--- config.mk ---
export PLATFORM = ihp-sg13g2
export DESIGN_NAME = sample_pair_buf
export DESIGN_NICKNAME = d
export VERILOG_FILES = /design/src/rtl/dmix_pkg.sv /design/src/rtl/sample_pair_buf_sat_counter.sv /design/src/rtl/sample_pair_buf.sv
export SDC_FILE = /design/constraint.sdc
export NUM_CORES = 1
export LEC_CHECK = 0
export BUFFER_PORTS_ARGS = -buffer_cell sg13g2_buf_2
export CORE_ASPECT_RATIO = 0.5
export CORE_MARGIN = 25
export CORE_UTILIZATION = 40
export DETAILED_ROUTE_END_ITERATION = 7
export PLACE_DENSITY_LB_ADDON = 0.2
export SLEW_MARGIN = 20
export SYNTH_ARGS = -nofsm -noshare
export SYNTH_HDL_FRONTEND = slang
export SYNTH_HIERARCHICAL = 1
export SYNTH_SLANG_ARGS = --single-unit
--- constraint.sdc ---
create_clock -name clk245760 -period 3.53 [get_ports clk245760]
set_input_delay 0.5295 -clock clk245760 [delete_from_list [all_inputs] [get_ports clk245760]]
set_output_delay 0.5295 -clock clk245760 [all_outputs]
set_load 0.02 [all_outputs]
--- src/rtl/dmix_pkg.sv ---
// Shared types and constants for the playback sample path.
// Pairing states, the lrck polarity that marks a left word, and the default sample width.
package dmix_pkg;

    typedef enum logic [1:0] {
        WAIT_L = 2'd0,
        WAIT_R = 2'd1,
        FULL   = 2'd2
    } state_t;

    localparam logic LRCK_LEFT            = 1'b1;
    localparam int   DEFAULT_SAMPLE_WIDTH = 24;

    function automatic logic is_left(input logic lrck);
        return (lrck == LRCK_LEFT);
    endfunction

endpackage

--- src/rtl/sample_pair_buf_sat_counter.sv ---
// Saturating up-counter with synchronous clear; sticks at all-ones instead of wrapping.
module sat_counter #(
    parameter int CNT_WIDTH = 8
) (
    input  logic                 clk245760,
    input  logic                 clear,
    input  logic                 inc,
    output logic [CNT_WIDTH-1:0] value
);

    logic [CNT_WIDTH-1:0] cnt_r;
    logic                 at_max_s;

    // Saturation detect
    always_comb begin
        at_max_s = (cnt_r == {CNT_WIDTH{1'b1}});
    end

    // Counter register
    always_ff @(posedge clk245760) begin
        if (clear) begin
            cnt_r <= {CNT_WIDTH{1'b0}};
        end else if (inc && !at_max_s) begin
            cnt_r <= cnt_r + {{(CNT_WIDTH-1){1'b0}}, 1'b1};
        end else begin
            cnt_r <= cnt_r;
        end
    end

    assign value = cnt_r;

endmodule

--- src/rtl/sample_pair_buf.sv ---
// Pairs {sample, lrck} words from a FWFT FIFO into left/right frames and hands
// one frame per request to the DAC serializer, muting or holding on underrun.
module sample_pair_buf
    import dmix_pkg::*;
#(
    parameter int DATA_WIDTH    = DEFAULT_SAMPLE_WIDTH,
    parameter int UNDERRUN_MUTE = 1,
    parameter int CNT_WIDTH     = 8
) (
    input  logic                  clk245760,
    input  logic                  rst,
    input  logic                  locked_i,
    input  logic [DATA_WIDTH:0]   fifo_data_i,
    input  logic                  fifo_empty_i,
    output logic                  fifo_pop_o,
    input  logic                  dac_pop_i,
    output logic                  dac_ack_o,
    output logic [DATA_WIDTH-1:0] dac_left_o,
    output logic [DATA_WIDTH-1:0] dac_right_o,
    output logic [CNT_WIDTH-1:0]  underrun_cnt_o,
    output logic [CNT_WIDTH-1:0]  slip_cnt_o
);

    localparam logic MUTE = (UNDERRUN_MUTE != 0);

    state_t                state_r;
    logic [DATA_WIDTH-1:0] pend_l_r;
    logic [DATA_WIDTH-1:0] pend_r_r;
    logic [DATA_WIDTH-1:0] left_r;
    logic [DATA_WIDTH-1:0] right_r;
    logic                  ack_r;

    logic [DATA_WIDTH-1:0] head_sample_s;
    logic                  head_left_s;
    logic                  pop_s;
    logic                  serve_s;
    logic                  slip_inc_s;
    logic                  underrun_inc_s;

    // Head decode, pop request, and counter increment strobes
    always_comb begin
        head_sample_s  = fifo_data_i[DATA_WIDTH:1];
        head_left_s    = is_left(fifo_data_i[0]);
        pop_s          = 1'b0;
        slip_inc_s     = 1'b0;
        serve_s        = dac_pop_i && locked_i && (state_r == FULL);
        underrun_inc_s = dac_pop_i && !serve_s && !rst;
        if (rst || fifo_empty_i) begin
            pop_s = 1'b0;
        end else if (!locked_i) begin
            // Drain mode: everything is thrown away without counting as a slip
            pop_s = 1'b1;
        end else begin
            pop_s = (state_r != FULL);
            case (state_r)
                WAIT_L:  slip_inc_s = !head_left_s;
                WAIT_R:  slip_inc_s = head_left_s;
                FULL:    slip_inc_s = 1'b0;
                default: slip_inc_s = 1'b0;
            endcase
        end
    end

    // Pairing FSM with registered frame outputs and ack pulse
    always_ff @(posedge clk245760) begin
        if (rst) begin
            state_r  <= WAIT_L;
            pend_l_r <= {DATA_WIDTH{1'b0}};
            pend_r_r <= {DATA_WIDTH{1'b0}};
            left_r   <= {DATA_WIDTH{1'b0}};
            right_r  <= {DATA_WIDTH{1'b0}};
            ack_r    <= 1'b0;
        end else begin
            ack_r <= dac_pop_i;

            if (serve_s) begin
                left_r  <= pend_l_r;
                right_r <= pend_r_r;
            end else if (dac_pop_i && MUTE) begin
                left_r  <= {DATA_WIDTH{1'b0}};
                right_r <= {DATA_WIDTH{1'b0}};
            end else begin
                left_r  <= left_r;
                right_r <= right_r;
            end

            if (!locked_i) begin
                state_r  <= WAIT_L;
                pend_l_r <= {DATA_WIDTH{1'b0}};
                pend_r_r <= {DATA_WIDTH{1'b0}};
            end else if (serve_s) begin
                state_r <= WAIT_L;
            end else if (pop_s) begin
                case (state_r)
                    WAIT_L: begin
                        if (head_left_s) begin
                            pend_l_r <= head_sample_s;
                            state_r  <= WAIT_R;
                        end else begin
                            state_r  <= WAIT_L;
                        end
                    end
                    WAIT_R: begin
                        // A second left replaces the first; a right completes the pair
                        if (head_left_s) begin
                            pend_l_r <= head_sample_s;
                            state_r  <= WAIT_R;
                        end else begin
                            pend_r_r <= head_sample_s;
                            state_r  <= FULL;
                        end
                    end
                    FULL:    state_r <= FULL;
                    default: state_r <= WAIT_L;
                endcase
            end else begin
                state_r <= state_r;
            end
        end
    end

    sat_counter #(.CNT_WIDTH(CNT_WIDTH)) u_underrun_cnt (
        .clk245760 (clk245760),
        .clear     (rst),
        .inc       (underrun_inc_s),
        .value     (underrun_cnt_o)
    );

    sat_counter #(.CNT_WIDTH(CNT_WIDTH)) u_slip_cnt (
        .clk245760 (clk245760),
        .clear     (rst),
        .inc       (slip_inc_s),
        .value     (slip_cnt_o)
    );

    assign fifo_pop_o  = pop_s;
    assign dac_ack_o   = ack_r;
    assign dac_left_o  = left_r;
    assign dac_right_o = right_r;

endmodule

==> impl_metrics.tcl, run 1 <==
set metrics [dict create \
    status "finished with violations" \
    violations "fanout limit" \
    cts_sinks 115 \
    synth.largest_area_cell "dfrbpq_1" \
    antenna_cells 0 \
    design_power_total_mw 3.74 \
    yosysUniqueCellTypes 25 \
    cpPeakStageDelay_ns 0.25 \
    p_clk_share_pct 50.3 \
    cap_violations 0 \
    htree_levels 5 \
    p_leak_nw 706 \
    fin_util_pct 55.2 \
    maxSlewViolCount 0 \
    worstPathArrival_ns 1.26 \
    netlist.area_leader.share_pct 60.8 \
    worstSetupPathType "in -> out" \
    grt_pass1_vias 4494 \
    cp_cell_sequence "buf_2 > buf_1 > nor2_1 > and2_1 > buf_2" \
    cp.depth 5 \
    r2r-start "state_r[1]" \
    path_clk_slew_ns 0.02 \
    p_comb_share_pct 2.2 \
    via_per_inst 5.31 \
    rsz0062_at_grt "false" \
    grt_pass1_wl_mm 29.7 \
    holdBufCountCts 0 \
    fin_skew_ns 0.00609 \
    grtUsageTotal_pct 6.19 \
    drive_gt1_share_pct 17.7 \
    critPathRequiredTime_ns 3.00 \
    cts_setup_buffers 0 \
    antenna_found_initial 0 \
    clockRootBuffer "buf_8" \
    setup_violations 0 \
    place_inst 756 \
    path_buf_inv 3 \
    preCtsSetupSlack_ns 1.43 \
    clk_path_buf_depth 3 \
    gr-total-overflow 0 \
    final_cells 818 \
    vdd_drop_max_mv 5.66 \
    wl_per_cell_um 23.6 \
    insertion_delay_ns 0.36 \
    die_area_sq_um 41800 \
    finalCriticalPeriod_ns 1.79 \
    min_to "dac_right_o[11]" \
    netlist_area_sq_um 9270 \
    drt_iter0_markers 214 \
    cts_resized 0 \
    power.switching_mw 0.591 \
    drtPass1Iterations 6 \
    dr_wl_metal3_mm 7.98 \
    tightest_slew_ns 0.372 \
    hold_path.class "reg -> reg" \
    postSynthAreaPerCell_sq_um 17.2 \
    ys.flop_type "dfrbpq_1" \
    io_pins 96 \
    hold_violations 0 \
    cts_tree "done" \
    fin_crit_sh_pct 50.7 \
    start_util_pct 40.8 \
    intPower_mw 3.15 \
    setup_tns_ns 0 \
    metal2_length_mm 11.1 \
    grt_start_max_net_pins 17 \
    area_delta_synth_final_pct 35.1 \
    timing.fmax_ghz 0.558 \
    cp_slowest_cell "nor2_1" \
    endpoint_kind "output port" \
    core_area_sq_um 22700 \
    min-delay-start "dac_right_o[11]" \
    ys_seq_area_share_pct 60.8 \
    num_rows 28 \
    sw_frac_of_total_pct 15.8 \
    rrSetupSlack_ns 1.92 \
    place_hpwl_mm 15.0 \
    worst_r2r_path_depth 7 \
    io_buffer_count 95 \
    power.share.sequential_pct 47.5 \
    die_h_um 158 \
    ys_seq_elements 115 \
    dr_wl_metal4_um 299 \
    slew_headroom_pct 85.2 \
    yosysWarningCount 5 \
    worst_r2r_endpoint "dac_right_o[9]" \
    path_max_fanout 7 \
    fin_nets 837 \
    taps 0 \
    hold_depth 2 \
    drc 0 \
    vias 4345 \
    startpoint_type "primary input" \
    place_congestion 0.512 \
    synth_area_leaders "dfrbpq_1, o21ai_1, nand2_1" \
    cellPowerDensity_nw_per_um2 298 \
    totalWireLength_mm 19.3 \
    ant_nets 0 \
    setup_slack_ns 1.74 \
    synthCells 538 \
    drv_fanout 1 \
    cts_buffers 49 \
    crit_family "simple AND/OR/NAND/NOR gates" \
    cp_common_cell "buf_2" \
    die_w_um 265 \
]
[worst min-delay path: cells and delay by family (launching register included)]
kind            cells  cell delay, ns
compound gates      1            0.04
simple gates        1            0.03
flops               1            0.17
[state kept, by name, indices dropped and copies added (netlist names)]
signal	flops
dac_left_o	24
dac_right_o	24
pend_l_r	24
pend_r_r	24
u_slip_cnt/value	8
u_underrun_cnt/value	8
state_r	2
dac_ack_o	1
[cell usage in the layout, fill, tap and decap left out]
master / count
a21oi_1: 42
a22oi_1: 1
and2_1: 10
and3_1: 2
and4_1: 8
buf_1: 51
buf_16: 16
buf_2: 95
buf_8: 33
dfrbpq_1: 115
inv_1: 65
mux2_1: 2
nand2_1: 77
nand2b_1: 3
nand3_1: 34
nand3b_1: 1
nand4_1: 26
nor2_1: 5
nor2b_1: 5
nor3_1: 8
nor4_1: 1
nor4_2: 1
o21ai_1: 100
or2_1: 1
tiehi: 115
xor2_1: 1
[power groups by stage]
stage          Sequential, mW  Combinational (mW)  Clock [mW]
6_report                 1.78              0.0822        1.88
5_1_grt                  1.78              0.0929        1.98
4_1_cts                  1.78              0.0801        1.90
3_5_place_dp             1.79              0.0798           0
3_3_place_gp             1.79              0.0793           0
2_1_floorplan            1.79              0.0449           0
[metal layers]
layer,share of wire (%),vias up,global-route usage (%)
Metal1,-,2352,-
Metal2,57,1937,16.1
Metal3,41,56,9.44
Metal4,1.5,0,0
Metal5,0,-,0
[final cells by class]
type	count	area, sq um
multi-input combinational	328	2970
fill	1291	10200
timing repair buffer	146	1230
tie	115	835
clock inverter	13	70.8
sequential	115	5630
clock buffer	49	1500
inverter	52	283
[synthesized netlist by cell type, types with 2 or more instances]
master / count
buf_2: 5
nand2_1: 77
nand2b_1: 3
and4_1: 8
nor2b_1: 5
and2_1: 10
and3_1: 2
nor3_1: 8
nor2_1: 5
buf_1: 31
dfrbpq_1: 115
nand3_1: 34
tiehi: 3
nand4_1: 26
a21oi_1: 42
o21ai_1: 100
inv_1: 52
buf_8: 4
mux2_1: 2
[worst max-delay path by stage]
stage	start	end
final	rst	fifo_pop_o
after global routing	rst	u_slip_cnt/value[5]
after CTS	rst	fifo_pop_o
after detailed placement	rst	u_slip_cnt/value[5]
after global placement	rst	u_slip_cnt/value[5]
after floorplan	rst	fifo_pop_o
[logic make-up (layout without fill, tap and decap cells)]
| group | count (synthesis) | in the layout | share of synthesized area (%) |
|---|---|---|---|
| AND/OR/NAND/NOR | 182 | 182 | 17.5 |
| AO/OA/AOI/OAI | 143 | 143 | 14.0 |
| flip-flops | 115 | 115 | 60.8 |
| buffers and inverters | 92 | 260 | 6.99 |
| other | 3 | 115 | 0.235 |
| multiplexers | 2 | 2 | 0.391 |
| XOR/XNOR | 1 | 1 | 0.157 |
[metrics by stage]
step	hold WS [ns]	area, sq um
after detailed placement	0.277	11000
after global routing	0.294	12500
final	0.280	12500
after floorplan	0.272	10100
after CTS	0.283	12500
after global placement	0.273	11000
Power figures use the tool's default switching activity.
==> run 2: changes to the inputs <==
clock period = 1.5 ns   (was 3.53 ns; I/O delays follow)
==> run 2 against run 1 <==
  * The flow still finishes with violations (fanout limit)
  * Die area unchanged
  * Critical path depth up 1
  * Flip-flop and latch count unchanged
  * Register-to-register slack worse by 1.7 ns
  * Sequential power up 130%
  * Setup slack worse by 1.5 ns
  * Combinational power up 150%
  * Largest power group unchanged
  * Clock-buffer cell count unchanged
  * First-iteration DRC count up 8.4%
==> impl_metrics.tcl, run 2 (synthesized netlist as in run 1, its figures left out) <==
set metrics [dict create \
    status "finished with violations" \
    violations "fanout limit" \
    hold_depth 3 \
    clockRootBuffer "buf_8" \
    design_power_total_mw 8.79 \
    cts_tree "done" \
    grt_pass1_vias 4565 \
    clk_path_buf_depth 3 \
    fin_area_sq_um 12700 \
    gr-total-overflow 0 \
    insertion_delay_ns 0.37 \
    cap_violations 0 \
    place_inst 766 \
    timing.fmax_ghz 0.792 \
    worst_r2r_path_depth 6 \
    cts_resized 0 \
    cellPowerDensity_nw_per_um2 695 \
    preCtsSetupSlack_ns 0.0991 \
    start_util_pct 40.8 \
    finalCriticalPeriod_ns 1.26 \
    setup_slack_ns 0.237 \
    htree_levels 5 \
    ant_nets 0 \
    final_cell_mix "dfrbpq_1, tiehi, buf_2" \
    slew_headroom_pct 89.2 \
    drtPass1Iterations 4 \
    startpoint_type "flop" \
    place_hpwl_mm 14.8 \
    fin_crit_sh_pct 84.2 \
    antenna_cells 0 \
    drv_fanout 1 \
    place_area_sq_um 11100 \
    drt_iter0_markers 232 \
    drc 0 \
    use_metal3_pct 9.60 \
    fin_util_pct 55.7 \
    use_metal4_pct 0 \
    die_area_sq_um 41800 \
    critPathRequiredTime_ns 1.74 \
    num_rows 28 \
    via_per_inst 5.14 \
    hold_violations 0 \
    cts_buffers 49 \
    min-delay-start "fifo_data_i[3]" \
    antenna_found_initial 0 \
    grt_busiest_layer "Metal2" \
    grt_pass1_wl_mm 29.9 \
    core_area_sq_um 22700 \
    grt_use_metal2_pct 16.1 \
    rrSetupSlack_ns 0.24 \
    io_buffer_count 95 \
    min_to "pend_r_r[2]" \
    fin_nets 847 \
    place_congestion 0.506 \
    drive_gt1_share_pct 18.6 \
    path_max_fanout 8 \
    setup_tns_ns 0 \
    fill_cells 1274 \
    endpoint_kind "flop" \
    vdd_drop_max_mv 7.40 \
    tightest_slew_ns 0.270 \
    cts_setup_buffers 0 \
    die_h_um 158 \
    totalWireLength_mm 19.0 \
    seqCellArea_sq_um 5630 \
    r2r-start "state_r[0]" \
    setup_violations 0 \
    hold_path.class "in -> reg" \
    die_w_um 265 \
    p_leak_nw 700 \
    path_clk_slew_ns 0.02 \
    fin_hold_ws_ns 0.0399 \
    final_cells 828 \
    taps 0 \
    vias 4255 \
    io_pins 96 \
    grtUsageTotal_pct 6.23 \
    multi_input_area_sq_um 2970 \
    grt_start_max_net_pins 17 \
    worstSetupPathType "reg -> reg" \
    holdBufCountCts 0 \
    wl_per_cell_um 22.9 \
    worst_r2r_endpoint "u_slip_cnt/value[6]" \
    rsz0062_at_grt "false" \
    maxSlewViolCount 0 \
    worstPathArrival_ns 1.51 \
    fin_skew_ns 0.00694 \
    cts_sinks 115 \
    area_delta_synth_final_pct 36.4 \
]
[run 2: cell types whose count changed in the layout (fill, tap and decap cells not counted)]
cell	change
buf_1	+1
buf_2	+6
buf_4	+1
buf_8	+2
[run 2: worst max-delay path by stage]
stage,from,endpoint,slack [ns],depth (start not counted)
after global placement,rst,u_underrun_cnt/value[6],0.14,8
after floorplan,rst,u_slip_cnt/value[5],0.13,8
after CTS,state_r[0],u_slip_cnt/value[6],0.21,6
after detailed placement,rst,u_underrun_cnt/value[6],0.1,8
after global routing,state_r[0],u_slip_cnt/value[6],0.11,6
final,state_r[0],u_slip_cnt/value[6],0.24,6
[run 2: area by class of cell]
| class | instances | area share, % |
|---|---|---|
| flip-flops and latches | 115 | 44.5 |
| repair buffers | 156 | 10.7 |
| tie cells | 115 | 6.60 |
| multi-input cells | 328 | 23.5 |
| clock inverters | 13 | 0.559 |
| inverters | 52 | 2.24 |
| clock buffers | 49 | 11.9 |
[run 2: power by group]
| group | total (mW) | switching, mW | internal, mW |
|---|---|---|---|
| clock network | 4.41 | 1.23 | 3.18 |
| logic | 0.203 | 0.144 | 0.0588 |
| registers | 4.18 | 0.00695 | 4.18 |
| total | 8.79 | 1.38 | 7.41 |
[run 2: metal layers]
metal	up-vias	wire, um
Metal1	2371	-
Metal2	1847	10700
Metal3	37	8030
Metal4	0	230
Metal5	-	0
[run 2: critical path, cell delays in order, from the launching register on]
cell      delay (ns)
dfrbpq_1        0.24
xor2_1          0.13
nor4_1          0.21
and3_1          0.25
buf_2           0.12
and4_1          0.16
nor3_1          0.04
==> run 3: changes to the inputs <==
clock period = 1.22 ns   (was 1.5 ns; I/O delays follow)
==> run 3 against run 2 <==
  * The flow still finishes with violations (fanout limit)
  * Die area stayed put
  * First-iteration DRC count unchanged
  * Critical path type is now reg -> out
  * Clock skew rose by 0.0017 ns
  * Largest power group unchanged
  * Clock power grew 23%
  * Flip-flop and latch count unchanged
  * Cell area up 4.1%
  * Sequential power increased by 23%
  * Utilization increased by 2.3 points
  * Register-to-register slack got worse by 0.15 ns
  * Final cell count is 2.9% higher
==> impl_metrics.tcl, run 3 (synthesized netlist as in run 1, its figures left out) <==
set metrics [dict create \
    status "finished with violations" \
    violations "fanout limit" \
    num_rows 28 \
    worst_r2r_endpoint "u_underrun_cnt/value[6]" \
    start_util_pct 40.8 \
    finalCriticalPeriod_ns 1.14 \
    grt_pass1_wl_mm 30.0 \
    hold_depth 2 \
    drtPass1Iterations 4 \
    place_area_sq_um 11300 \
    path_clk_slew_ns 0.02 \
    grt_start_max_net_pins 17 \
    place_hpwl_mm 14.5 \
    core_area_sq_um 22700 \
    worst_r2r_path_depth 7 \
    totalWireLength_mm 19.1 \
    fin_crit_sh_pct 93.0 \
    clockRootBuffer "buf_8" \
    htree_levels 5 \
    vias 4380 \
    slew_headroom_pct 91.3 \
    antenna_found_initial 0 \
    grt_pass1_vias 4548 \
    die_h_um 158 \
    cpPeakStageDelay_ns 0.25 \
    fin_nets 871 \
    fin_hold_ws_ns 0.0115 \
    p_leak_nw 685 \
    fill_cells 1220 \
    cp_cell_sequence "nand3b_1 > and2_1 > buf_2" \
    die_area_sq_um 41800 \
    path_max_fanout 7 \
    clk_path_buf_depth 3 \
    cp_slowest_cell "dfrbpq_1" \
    drt_iter0_markers 232 \
    gr-total-overflow 0 \
    drive_gt1_share_pct 21.4 \
    via_per_inst 5.14 \
    r2r-start "state_r[1]" \
    fin_util_pct 58.0 \
    taps 0 \
    antenna_cells 0 \
    rsz0062_at_grt "false" \
    min-delay-start "rst" \
    worstSetupPathType "reg -> out" \
    cellPowerDensity_nw_per_um2 826 \
    crit_family "flip-flops" \
    worstPathArrival_ns 0.95 \
    drv_fanout 1 \
    timing.fmax_ghz 0.881 \
    cts_buffers 49 \
    tightest_slew_ns 0.218 \
    grtUsageTotal_pct 6.20 \
    critPathRequiredTime_ns 1.04 \
    io_pins 96 \
    hold_violations 0 \
    cts_sinks 115 \
    fin_area_sq_um 13200 \
    min_to "u_underrun_cnt/value[1]" \
    cap_violations 0 \
    io_buffer_count 95 \
    rrSetupSlack_ns 0.08 \
    endpoint_kind "output port" \
    vdd_drop_max_mv 8.41 \
    drc 0 \
    fin_skew_ns 0.00861 \
    startpoint_type "flop" \
    insertion_delay_ns 0.37 \
    die_w_um 265 \
    cts_tree "done" \
    maxSlewViolCount 0 \
    place_congestion 0.500 \
    setup_violations 0 \
    final_cell_mix "dfrbpq_1, tiehi, buf_2" \
    ant_nets 0 \
    hold_path.class "in -> reg" \
    wl_per_cell_um 22.4 \
    area_delta_synth_final_pct 42.1 \
    path_buf_inv 1 \
]
==> run 3: changes by cell type in the layout (fill, tap and decap cells not counted) <==
cell,delta
and3_1,-1
nor4_2,+1
nor4_1,-1
and3_2,+1
buf_8,+7
buf_4,+8
buf_1,-18
dlygate4sd3_1,+16
buf_2,+11
==> run 3: power by group <==
group	switching [mW]	internal, mW
sequential	0.00810	5.13
clock	1.53	3.91
combinational	0.185	0.116
total	1.73	9.16
==> run 3: timing repair <==
action	in CTS	in global routing
setup buffers	1	0
pin swaps	1	0
hold buffers	13	3
endpoints found under the setup margin	1	2
endpoints found under the hold margin	20	4
gates resized for setup	0	1
gates cloned	0	0
==> run 3: cell type report <==
cell class | instances | area (sq um) | area share [%]
clock buffer | 49 | 1500 | 11.4
clock inverter | 13 | 70.8 | 0.537
inverter | 52 | 283 | 2.15
multi-input combinational | 328 | 2980 | 22.6
sequential | 115 | 5630 | 42.8
tie | 115 | 835 | 6.34
timing repair buffer | 180 | 1870 | 14.2
==> run 3: metrics by stage <==
step / setup slack, ns / power (mW) / TNS, ns / cells
3_5_place_dp: -0.0412 / 5.44 / -0.0636 / 773
6_report: 0.0849 / 10.9 / 0 / 852
4_1_cts: 0.0677 / 10.9 / 0 / 849
3_3_place_gp: -0.00601 / 5.44 / -0.00601 / 773
5_1_grt: 0.0102 / 11.2 / 0 / 852
2_1_floorplan: 0.0229 / 5.31 / 0 / 650
==> run 3: how the worst max path moves through the flow <==
stage               startpoint                 endpoint  slack [ns]  cells after the start
global route        state_r[1]  u_underrun_cnt/value[6]        0.01                      7
global placement           rst      u_slip_cnt/value[6]      -0.006                      7
detailed placement         rst      u_slip_cnt/value[6]       -0.04                      7
finish              state_r[1]               fifo_pop_o        0.08                      3
CTS                 state_r[1]  u_underrun_cnt/value[6]        0.07                      7
floorplan                  rst      u_slip_cnt/value[5]        0.02                      8
==> run 3: layer usage <==
metal / part of all wire (%) / routed length [um] / track usage (%)
Metal3: 40 / 7600 / 9.13
Metal2: 59 / 11200 / 16.5
Metal5: 0 / 0 / 0
Metal4: 1.7 / 319 / 0
==> run 3: worst reg2reg max path, stage by stage (launching register included) <==
cell and delay [ns]:
dfrbpq_1 0.23, nand3b_1 0.09, buf_1 0.09, and2_1 0.11, and3_2 0.20, buf_1 0.10
a21oi_1 0.06, nor3_1 0.12
